$ cat config.mk
export PLATFORM = ihp-sg13g2
export DESIGN_NAME = instruction_cache_ctrl
export DESIGN_NICKNAME = d
export VERILOG_FILES = /design/src/rtl/instruction_cache_ctrl.sv
export SDC_FILE = /design/constraint.sdc
export NUM_CORES = 1
export LEC_CHECK = 0
export ABC_AREA = 1
export CAP_MARGIN = 10
export CORE_MARGIN = 24
export CORE_UTILIZATION = 60
export CTS_CLUSTER_DIAMETER = 150
export DETAILED_ROUTE_END_ITERATION = 10
export DONT_BUFFER_PORTS = 1
export PLACE_DENSITY = 0.8
export RECOVER_POWER = 25
export SLEW_MARGIN = 10
export SYNTH_ARGS = -nofsm -noshare
export SYNTH_HDL_FRONTEND = slang
export SYNTH_SLANG_ARGS = --single-unit
$ cat constraint.sdc
create_clock -name clock -period 2.6 [get_ports clock]
set_input_delay 0.39 -clock clock [delete_from_list [all_inputs] [get_ports clock]]
set_output_delay 0.39 -clock clock [all_outputs]
set_load 0.05 [all_outputs]
$ cat src/rtl/instruction_cache_ctrl.sv
// instruction_cache_ctrl: direct-mapped read-only instruction cache with a single-line refill FSM
module instruction_cache_ctrl #(
    parameter int INDEX_BITS = 3,
    parameter int TAG_BITS   = 32 - INDEX_BITS - 4
) (
    input  logic         clock,
    input  logic         reset,
    input  logic [31:0]  PC,
    input  logic         read,
    output logic [31:0]  Instruction,
    output logic         Insthit,
    output logic         busywait,
    output logic         mem_read,
    output logic [27:0]  mem_address,
    input  logic [127:0] mem_readdata,
    input  logic         mem_busywait
);
    localparam int LINES = 1 << INDEX_BITS;

    typedef enum logic [1:0] {IDLE, MEM_READ, UPDATE} state_t;

    state_t                state_q, state_d;
    logic [LINES-1:0]      valid_q, valid_d;
    logic [27:0]           miss_q, miss_d;
    logic [TAG_BITS-1:0]   tag_q  [LINES];
    logic [127:0]          data_q [LINES];
    logic [INDEX_BITS-1:0] idx;
    logic [INDEX_BITS-1:0] fill_idx;
    logic                  hit;
    logic                  fill;
    logic                  unused_pc;

    assign idx         = PC[3+INDEX_BITS:4];
    assign fill_idx    = miss_q[INDEX_BITS-1:0];
    assign hit         = (state_q == IDLE) && read && valid_q[idx] && (tag_q[idx] == PC[31:4+INDEX_BITS]);
    assign fill        = (state_q == MEM_READ) && !mem_busywait;
    assign mem_address = miss_q;
    assign unused_pc   = ^PC[1:0];

    // control state, valid bits and latched miss block; reset discards any fill in flight
    always_ff @(posedge clock or negedge reset) begin
        if (!reset) begin
            state_q <= IDLE;
            valid_q <= '0;
            miss_q  <= '0;
        end else begin
            state_q <= state_d;
            valid_q <= valid_d;
            miss_q  <= miss_d;
        end
    end

    // tag and data arrays only change on an accepted memory line
    always_ff @(posedge clock) begin
        if (fill) begin
            tag_q[fill_idx]  <= miss_q[TAG_BITS+INDEX_BITS-1:INDEX_BITS];
            data_q[fill_idx] <= mem_readdata;
        end
    end

    // lookup, refill sequencing and pipeline-facing outputs
    always_comb begin
        state_d     = state_q;
        valid_d     = valid_q;
        miss_d      = miss_q;
        Instruction = 32'h0;
        Insthit     = 1'b0;
        busywait    = 1'b0;
        mem_read    = 1'b0;
        case (state_q)
            IDLE: begin
                if (hit) begin
                    Insthit     = 1'b1;
                    Instruction = data_q[idx][{PC[3:2], 5'b0} +: 32];
                end else if (read && reset) begin
                    busywait = 1'b1;
                    miss_d   = PC[31:4];
                    state_d  = MEM_READ;
                end
            end
            MEM_READ: begin
                mem_read = 1'b1;
                busywait = 1'b1;
                if (!mem_busywait) begin
                    valid_d[fill_idx] = 1'b1;
                    state_d           = UPDATE;
                end
            end
            UPDATE: begin
                busywait = 1'b1;
                state_d  = IDLE;
            end
            default: state_d = IDLE;
        endcase
    end
endmodule

==> results.md, run 1 <==
- Clock edge transition at the registers on the reported setup and hold paths: 0.02 ns
- Tap Count: 0
- GR Overflow Total: 0
- Worst setup skew after layout: 0.0122 ns
- Metal4 Routed Length: 17900 µm
- Final critical-path share of the clock period: 105%
- XOR/XNOR share of the synthesized area: 0.0645%
- Largest net degree at the start of global routing: 504
- Count of pins on the block boundary: 227
- Leak Pwr: 4080 nW
- Clock Tree Root: sg13g2_buf_16
- Pins over their fanout limit: 13
- Required time at the endpoint of the critical path: 2.21 ns
- Fraction of layout cells with a size suffix above 1: 7.29%
- Stage delay of the slowest cell on the critical path: 0.33 ns
- Class of the tightest hold or removal check: primary input to asynchronous set/reset pin
- DR WL/cell: 30.0 µm
- Signed area change from the synthesized netlist to the final layout: 19.8%
- Total power per unit cell area: 496 nW/µm²
- Core area: 185000 µm²
- Number of vias per cell: 6.20
- Sequential share of the synthesized area: 55.0%
- Setup slack on the worst flop-to-flop path: 0.12 ns
- Average cell area after synthesis: 15.9 µm²
- # placed instances: 8634
- Max-Slew Margin vs Limit: 79.6%
- Top cells by area, synth: sg13g2_dfrbpq_1, sg13g2_o21ai_1, sg13g2_nand2_1
- Outcome: finished, violations left
- Worst setup timing slack at the placement stage: -0.704 ns
- Delay-heaviest family, CP: buffers and inverters
- Metal2 routed wirelength after detailed routing: 132000 µm
- Actual transition at the worst max-transition pin: 0.512 ns
- Synthesized flop and latch total: 1262
- H-tree levels: 5
- Wire length of the first global-routing pass: 384000 µm
- Yosys Warn Count: 1
- R2R Path Start: state_q[0]$_DFFE_PN0P_
- Detail Route Metal3 WL: 117000 µm
- Dominant combinational cell family by area after synthesis: compound AO/OA/AOI/OAI gates
- Multiplexer share of the synthesized area: 0.0645%
- Cell type contributing the most total cell area after synthesis: sg13g2_dfrbpq_1
- Critical Path Slowest Stage Cell: sg13g2_nor3_2
- Die outline area: 231000 µm²
- Total track usage: 14.0%
- Worst-Skew Late Latency: 0.42 ns
- Mapped Area: 112000 µm²
- Crit path arrival time: 2.34 ns
- Synth top area share: 55.0%
- Std cell rows: 113
- Placed inst area: 124000 µm²
- Hold Violations, Final: 0
- DRC errors left: 0
- Peak supply drop: 48.2 mV
- HPWL after detailed placement: 182000 µm
- Worst reg2reg endpoint: tag_q[1][0]$_DFFE_PP_
- Area fraction in and, or, nand and nor cells after synthesis: 16.6%
- Antenna viol nets, final: 0
- RSZ-0062 raised after global routing: yes
- First-pass iteration count of the detailed router: 5
- TritonCTS clock tree: built
- Die Ht: 481 µm
- Post-Syn Instances: 7088
- Number of cells on the worst reg-to-reg path: 11
- Initial core utilization: 60.9%
- CTS sink cnt: 1262
- Crit-path cells: buf_16, inv_8, buf_2, buf_8, buf_8, buf_1, a21oi_1, o21ai_1, nand3_1, nand3_1, a21oi_1, a21oi_1, nor3_2, buf_8
- Placer's final routability congestion estimate: 0.513
- Final setup violation count: 10
- Fin. max-slew vios: 0
- Number of antenna violations at the first check in global routing: 1
- Violation count after the first detailed-route iteration: 4087
- Post-layout total power: 66.8 mW
- Total via count after detailed routing: 55287
- Post-layout worst setup margin: -0.132 ns
- Violated checks: fanout limit, setup timing
- Buf+Inv Stages, Crit Path: 7
- Maximum clock rate: 366 MHz
- Maximum fanout encountered on the critical timing path: 99
- Max capacitance violation total: 0
- Number of buffers created by CTS: 207
- Total of buffers placed on input and output ports: 0
- Synth unique cells: 33
- Crit path time final: 2.73 ns
- Startpoint class of the critical path: primary input
- Synthesized-area fraction occupied by ao, oa, aoi and oai cells: 19.1%
- Final standard cell count with taps included and fillers excluded: 8913
- Via count of the first global-routing pass: 52093
- Critical path capture point type: output port
- Longest Clk Path Bufs: 4
- Final WL: 267000 µm
- Final Instance Area: 135000 µm²
- Setup CP Type: primary input to output port
- Final layout net count: 9070
- Chip width: 481 µm
==> what timing repair did <==
| action | in CTS | in global routing |
|---|---|---|
| gates cloned | 0 | 10 |
| hold buffers | 28 | 0 |
| setup endpoints to repair | 34 | 63 |
| setup buffers | 5 | 20 |
| hold endpoints to repair | 29 | 0 |
| resized for setup | 24 | 60 |
| pin swaps | 13 | 25 |
==> where the power goes <==
group / switching, mW / total (mW) / internal (mW)
clock: 6.01 / 17.7 / 11.7
sequential: 2.91 / 39.8 / 36.9
combinational: 5.39 / 9.25 / 3.85
total: 14.3 / 66.8 / 52.5
==> area by class of cell <==
type | count | area (µm²)
fillers | 8018 | 50000
multi-input cells | 4657 | 40500
clock buffers | 209 | 9480
flip-flops and latches | 1262 | 61800
repair buffers | 964 | 10600
tie cells | 1224 | 8880
inverters | 590 | 3280
diodes | 6 | 32.7
clock inverters | 1 | 7.26
==> logic make-up (layout without fill, tap and decap cells) <==
| logic type | Yosys count | after routing |
|---|---|---|
| compound gates | 2329 | 2329 |
| other cells | 1 | 1230 |
| buf+inv | 1168 | 1764 |
| mux | 4 | 4 |
| xor+xnor | 5 | 5 |
| flops | 1262 | 1262 |
| simple gates | 2319 | 2319 |
==> sequential cells by signal (all words and copies together) (netlist names) <==
signal and cells:
data_q 1024, valid_q 8, tag_q 200, mem_address 28, state_q 2
==> cells in the mapped netlist <==
master	count
sg13g2_o21ai_1	1640
sg13g2_nand2_1	1494
sg13g2_dfrbpq_1	1262
sg13g2_inv_1	587
sg13g2_a21oi_1	581
sg13g2_nand3_1	397
sg13g2_buf_2	343
sg13g2_nand2b_1	199
sg13g2_buf_4	101
sg13g2_buf_1	76
sg13g2_nor2_1	53
sg13g2_nand2_2	46
sg13g2_a221oi_1	39
sg13g2_buf_8	34
sg13g2_a21o_1	33
sg13g2_a22oi_1	33
sg13g2_nor3_2	30
sg13g2_and2_1	24
sg13g2_buf_16	24
sg13g2_nand3b_1	21
sg13g2_nor2b_1	15
sg13g2_nor2_2	13
sg13g2_nand4_1	10
sg13g2_nor3_1	10
sg13g2_nand2b_2	5
sg13g2_xnor2_1	5
sg13g2_mux2_1	4
sg13g2_a21oi_2	3
sg13g2_inv_8	2
sg13g2_and3_1	1
sg13g2_inv_4	1
sg13g2_nor2b_2	1
sg13g2_tiehi	1
==> cell usage in the layout, fill, tap and decap left out, types with 5 or more instances in the layout <==
master,Yosys,layout
sg13g2_buf_1,76,631
sg13g2_tiehi,1,1224
sg13g2_nor2b_1,15,14
sg13g2_buf_2,343,100
sg13g2_nand4_1,10,10
sg13g2_nand2b_2,5,5
sg13g2_o21ai_1,1640,1640
sg13g2_nand3_1,397,397
sg13g2_xnor2_1,5,5
sg13g2_dfrbpq_1,1262,1262
sg13g2_nor2_2,13,16
sg13g2_buf_8,34,108
sg13g2_a22oi_1,33,33
sg13g2_buf_4,101,73
sg13g2_buf_16,24,233
sg13g2_a21o_1,33,33
sg13g2_a221oi_1,39,39
sg13g2_and2_1,24,24
sg13g2_nor3_1,10,6
sg13g2_nor3_2,30,34
sg13g2_a21oi_1,581,560
sg13g2_nor2_1,53,50
sg13g2_nand2_1,1494,1490
sg13g2_a21oi_2,3,24
sg13g2_nand3b_1,21,21
sg13g2_nand2b_1,199,199
sg13g2_nand2_2,46,50
sg13g2_antennanp,0,6
sg13g2_dlygate4sd3_1,0,28
sg13g2_inv_1,587,587
==> metal layers <==
layer,GRT usage (%),vias up,share of wire [%]
Metal1,-,26954,-
Metal2,34.1,25879,50
Metal3,22.0,2417,44
Metal4,0.939,37,6.7
Metal5,0,-,0.083
==> how the worst max path moves through the flow <==
stage,from,to,slack (ns),cells past startpoint
3_5_place_dp,PC[6],Instruction[6],-0.70,12
4_1_cts,PC[6],Instruction[6],-0.56,12
6_report,PC[5],Instruction[6],-0.13,14
5_1_grt,PC[4],Instruction[6],-0.57,14
3_3_place_gp,PC[5],Instruction[6],-0.68,13
2_1_floorplan,PC[6],Instruction[1],0.40,14
==> through the flow <==
stage	setup TNS [ns]	hold slack, ns	utilization, %
finish	-0.220	0.0798	72.9
detailed placement	-20.66	0.278	66.9
global placement	-20.05	0.274	66.9
global route	-16.60	0.0338	72.9
CTS	-16.83	0.0116	72.4
floorplan	0	0.265	-
Note: power is estimated with default switching activity, not from simulation.
==> run 2, diff against run 1 <==
- SKIP_LAST_GASP: unset -> 1
==> results.md, run 2 (same netlist as run 1, synthesis figures left out) <==
- Leak Pwr: 4080 nW
- Core area: 185000 µm²
- Most used cells in the layout excluding fill and tap cells: sg13g2_o21ai_1, sg13g2_nand2_1, sg13g2_dfrbpq_1
- Setup slack on the worst flop-to-flop path: 0.13 ns
- Detail Route Metal3 WL: 117000 µm
- H-tree levels: 5
- Max-Slew Margin vs Limit: 79.4%
- Max capacitance violation total: 0
- Tap Count: 0
- DRC errors left: 0
- Maximum fanout encountered on the critical timing path: 99
- Pins over their fanout limit: 13
- Class of the tightest hold or removal check: primary input to asynchronous set/reset pin
- Total track usage: 14.0%
- Chip width: 481 µm
- RSZ-0062 raised after global routing: yes
- Outcome: finished, violations left
- First-pass iteration count of the detailed router: 5
- Total via count after detailed routing: 55222
- TritonCTS clock tree: built
- Metal2 routed wirelength after detailed routing: 131000 µm
- Clock edge transition at the registers on the reported setup and hold paths: 0.02 ns
- Most common library cell in the layout ignoring fill and taps: sg13g2_o21ai_1
- Final WL: 267000 µm
- Violated checks: fanout limit, setup timing
- Number of buffers created by CTS: 207
- Peak supply drop: 48.2 mV
- Initial core utilization: 60.9%
- Metal4 Routed Length: 18800 µm
- DR WL/cell: 29.9 µm
- Antenna viol nets, final: 0
- Total power per unit cell area: 496 nW/µm²
- Clock Tree Root: sg13g2_buf_16
- Via count of the first global-routing pass: 52093
- Startpoint class of the critical path: primary input
- Violation count after the first detailed-route iteration: 4159
- Count of pins on the block boundary: 227
- Fraction of layout cells with a size suffix above 1: 7.28%
- Maximum clock rate: 370 MHz
- Required time at the endpoint of the critical path: 2.21 ns
- CTS sink cnt: 1262
- Largest register by flop count: data_q
- Die Ht: 481 µm
- Number of flip-flops under the largest register name: 1024
- Post-layout worst setup margin: -0.103 ns
- Crit path time final: 2.70 ns
- Highest signal layer in the routed design: Metal5
- Largest net degree at the start of global routing: 504
- Crit path arrival time: 2.31 ns
- Final setup violation count: 21
- Std cell rows: 113
- Wire length of the first global-routing pass: 384000 µm
- Final standard cell count with taps included and fillers excluded: 8914
- Hold Violations, Final: 0
- Setup Total Neg Slack: -0.598 ns
- # placed instances: 8634
- Worst-Skew Late Latency: 0.42 ns
- Die outline area: 231000 µm²
- Worst setup skew after layout: 0.0127 ns
- Placer's final routability congestion estimate: 0.513
- Longest Clk Path Bufs: 4
- Final layout net count: 9070
- Setup CP Type: primary input to output port
- Worst setup timing slack at the placement stage: -0.704 ns
- Worst reg2reg endpoint: tag_q[1][2]$_DFFE_PP_
- HPWL after detailed placement: 182000 µm
- GR Overflow Total: 0
- WHS: 0.0817 ns
- R2R Path Start: state_q[0]$_DFFE_PN0P_
- Fin. max-slew vios: 0
- Final core utilization: 72.9%
- Final critical-path share of the clock period: 104%
- Number of vias per cell: 6.19
- Signed area change from the synthesized netlist to the final layout: 19.8%
- Number of antenna violations at the first check in global routing: 1
- Number of cells on the worst reg-to-reg path: 11
- Critical path capture point type: output port
- Total of buffers placed on input and output ports: 0
- Actual transition at the worst max-transition pin: 0.517 ns
run 2: cell types whose count changed in the layout (fill, tap and decap cells not counted), sizes merged:
cell       delta
antennanp     +1
run 2: how the worst max path moves through the flow:
| stage | startpoint | endpoint | cells after the start |
|---|---|---|---|
| global route | PC[4] | Instruction[6] | 14 |
| finish | PC[5] | Instruction[6] | 14 |
| floorplan | PC[6] | Instruction[1] | 14 |
| detailed placement | PC[6] | Instruction[6] | 12 |
| global placement | PC[5] | Instruction[6] | 13 |
| CTS | PC[6] | Instruction[6] | 12 |
run 2: what timing repair did:
| item | 4_1_cts | 5_1_grt |
|---|---|---|
| cloned | 0 | 10 |
| gates resized for setup | 24 | 58 |
| hold buffers | 28 | 0 |
| pin swaps | 13 | 25 |
| endpoints found under the setup margin | 34 | 63 |
| setup buffers | 5 | 20 |
| endpoints found under the hold margin | 29 | 0 |
run 2: worst max-delay path: stages:
cell,delay [ns]
sg13g2_buf_16,0.13
sg13g2_inv_8,0.05
sg13g2_buf_2,0.09
sg13g2_buf_8,0.12
sg13g2_buf_8,0.10
sg13g2_buf_1,0.10
sg13g2_a21oi_1,0.10
sg13g2_o21ai_1,0.07
sg13g2_nand3_1,0.06
sg13g2_nand3_1,0.30
sg13g2_a21oi_1,0.13
sg13g2_a21oi_1,0.07
sg13g2_nor3_2,0.33
sg13g2_buf_8,0.18
run 2: cell type report:
class / count / area (µm²)
clock inverter: 1 / 7.26
fill: 8018 / 50100
timing repair buffer: 964 / 10600
sequential: 1262 / 61800
clock buffer: 209 / 9480
multi-input combinational: 4657 / 40500
tie: 1224 / 8880
antenna: 7 / 38.1
inverter: 590 / 3280
run 2: per-stage QoR:
stage | power (mW) | instance area [µm²]
after global routing | 69.0 | 135000
final | 66.8 | 135000
after CTS | 66.2 | 134000
after floorplan | 45.6 | 121000
after global placement | 47.8 | 124000
after detailed placement | 48.5 | 124000
run 2: power by group:
part           internal [mW]  total, mW  switching, mW
combinational           3.85       9.24           5.39
sequential              36.9       39.8           2.90
clock                   11.7       17.7           6.00
run 2: metal layers:
layer	up-vias	GRT usage, %
Metal4	42	0.939
Metal3	2519	22.0
Metal5	-	0
Metal2	25717	34.1
Metal1	26944	-
==> run 3, diff against run 2 <==
- clock period: 2.6 -> 2.7 ns (I/O delays scaled with it)
==> results.md, run 3 (same netlist as run 1, synthesis figures left out) <==
- Post-layout total power: 64.2 mW
- Buf+Inv Stages, Crit Path: 7
- Most common library cell in the layout ignoring fill and taps: sg13g2_o21ai_1
- Stage delay of the slowest cell on the critical path: 0.29 ns
- Actual transition at the worst max-transition pin: 0.916 ns
- Std cell rows: 113
- R2R Path Start: state_q[0]$_DFFE_PN0P_
- Final layout net count: 9054
- Count of pins on the block boundary: 227
- Crit path time final: 2.90 ns
- Number of buffers created by CTS: 207
- Required time at the endpoint of the critical path: 2.30 ns
- Logic depth of the worst path, buffers included: 18
- Filler cells: 8040
- Final setup violation count: 33
- Launch point of the critical path: PC[6]
- Violation count after the first detailed-route iteration: 3849
- DRC errors left: 0
- Metal2 routed wirelength after detailed routing: 128000 µm
- Critical Path Slowest Stage Cell: sg13g2_nor3_2
- Critical Path Sink: Instruction[6]
- Multi-input combinational cell area: 40600 µm²
- Most used cells in the layout excluding fill and tap cells: sg13g2_o21ai_1, sg13g2_nand2_1, sg13g2_dfrbpq_1
- Maximum fanout encountered on the critical timing path: 472
- Leak Pwr: 4100 nW
- Clock Tree Root: sg13g2_buf_16
- Post-layout worst setup margin: -0.204 ns
- First-pass iteration count of the detailed router: 5
- Total area of sequential cells: 61800 µm²
- Violated checks: fanout limit, setup timing
- Clock edge transition at the registers on the reported setup and hold paths: 0.02 ns
- RSZ-0062 raised after global routing: yes
- CTS sink cnt: 1262
- Total power per unit cell area: 479 nW/µm²
- Outcome: finished, violations left
- Tap Count: 0
- Delay-heaviest family, CP: simple AND/OR/NAND/NOR gates
- Setup slack on the worst flop-to-flop path: 0.33 ns
- Initial core utilization: 60.9%
- Final critical-path share of the clock period: 108%
- Largest register by flop count: data_q
- Total of buffers placed on input and output ports: 0
- Final standard cell count with taps included and fillers excluded: 8892
- Class of the tightest hold or removal check: primary input to asynchronous set/reset pin
- TritonCTS clock tree: built
- # placed instances: 8645
- DR WL/cell: 29.1 µm
- Die outline area: 231000 µm²
- Metal4 Routed Length: 17100 µm
- Placer's final routability congestion estimate: 0.530
- Signed area change from the synthesized netlist to the final layout: 19.2%
- Worst reg2reg endpoint: data_q[0][59]$_DFFE_PP_
- Worst setup skew after layout: 0.0120 ns
- Crit-path cells: inv_16, buf_16, buf_16, buf_4, nand2_1, nand3_1, nand3_1, nand2_1, nand2_1, o21ai_1, nor3_2, nand3_1, nor2b_1, nand2_2, buf_8, buf_16, nor3_2, buf_8
- Fraction of layout cells with a size suffix above 1: 7.45%
- Number of cells on the worst reg-to-reg path: 11
- GR Overflow Total: 0
- Placed inst area: 123000 µm²
- Wire length of the first global-routing pass: 385000 µm
- Detail Route Metal3 WL: 114000 µm
- Startpoint class of the critical path: primary input
- Peak supply drop: 28.5 mV
- Number of flip-flops under the largest register name: 1024
- Critical path capture point type: output port
- Total track usage: 14.0%
- Via count of the first global-routing pass: 52189
- Worst setup timing slack at the placement stage: -1.16 ns
- Maximum clock rate: 344 MHz
- Pins over their fanout limit: 2
- H-tree levels: 5
- HPWL after detailed placement: 184000 µm
- Chip width: 481 µm
- Final Instance Area: 134000 µm²
- Longest Clk Path Bufs: 4
- Final WL: 259000 µm
- Crit path arrival time: 2.50 ns
- Core area: 185000 µm²
- Number of vias per cell: 6.19
- Hold Violations, Final: 0
- Fin. max-slew vios: 0
- Total via count after detailed routing: 55041
- Max capacitance violation total: 0
- Antenna viol nets, final: 0
- Setup CP Type: primary input to output port
- Number of antenna violations at the first check in global routing: 0
- Max-Slew Margin vs Limit: 63.5%
- Die Ht: 481 µm
- Worst-Skew Late Latency: 0.42 ns
- Largest net degree at the start of global routing: 504
==> run 3: cell types whose count changed in the layout (fill, tap and decap cells not counted), sizes merged <==
cell / change
buf: -9
dlygate4sd3: -7
antennanp: -6
==> run 3: cell type report <==
| class | count | area share [%] |
|---|---|---|
| multi-input cells | 4657 | 30.3 |
| diodes | 1 | 0.00406 |
| clock inverters | 1 | 0.00541 |
| inverters | 590 | 2.45 |
| clock buffers | 209 | 7.07 |
| repair buffers | 948 | 7.46 |
| tie cells | 1224 | 6.63 |
| flip-flops and latches | 1262 | 46.1 |
==> run 3: worst min path at each step <==
stage | start | end | cells after the start
after floorplan | valid_q[2]$_DFFE_PN0P_ | valid_q[2]$_DFFE_PN0P_ | 1
after global placement | data_q[7][42]$_DFFE_PP_ | data_q[7][42]$_DFFE_PP_ | 2
after detailed placement | data_q[1][106]$_DFFE_PP_ | data_q[1][106]$_DFFE_PP_ | 2
after CTS | PC[20] | mem_address[16]$_DFFE_PN0P_ | 2
after global routing | PC[16] | mem_address[12]$_DFFE_PN0P_ | 2
final | reset | mem_address[1]$_DFFE_PN0P_ | 0
==> run 3: where the power goes <==
group / switching (mW) / internal, mW / total (mW)
Sequential: 2.79 / 35.5 / 38.3
Combinational: 5.11 / 3.69 / 8.80
Clock: 5.75 / 11.3 / 17.0
==> run 3: metal layers <==
metal / vias up / global-route usage [%] / part of all wire, %
Metal1: 26879 / - / -
Metal2: 25719 / 34.5 / 49
Metal3: 2404 / 22.1 / 44
Metal4: 39 / 0.614 / 6.6
Metal5: - / 0.0308 / 0.18
==> run 3: worst register-to-register path, stage delays in order, from the launching register on <==
cell,delay (ns)
sg13g2_dfrbpq_1,0.19
sg13g2_inv_1,0.05
sg13g2_nor2_1,0.10
sg13g2_inv_1,0.09
sg13g2_nor2_1,0.11
sg13g2_buf_1,0.23
sg13g2_nand4_1,0.42
sg13g2_buf_1,0.21
sg13g2_buf_1,0.26
sg13g2_buf_1,0.21
sg13g2_buf_1,0.21
sg13g2_o21ai_1,0.13
==> run 3: what timing repair did <==
item                                   in CTS  in global routing
setup buffers                               8                 10
setup endpoints to repair                  63                 61
pin swaps                                  24                 45
endpoints found under the hold margin      15                  6
resized for setup                          45                 66
hold buffers                               15                  6
==> run 3: through the flow <==
| step | setup TNS, ns | hold WS (ns) | utilization, % |
|---|---|---|---|
| 2_1_floorplan | 0 | 0.265 | - |
| 3_3_place_gp | -24.12 | 0.274 | 66.8 |
| 3_5_place_dp | -54.48 | 0.279 | 66.8 |
| 4_1_cts | -21.44 | 0.0000843 | 72.3 |
| 5_1_grt | -24.64 | -0.00562 | 72.6 |
| 6_report | -3.64 | 0.0894 | 72.6 |
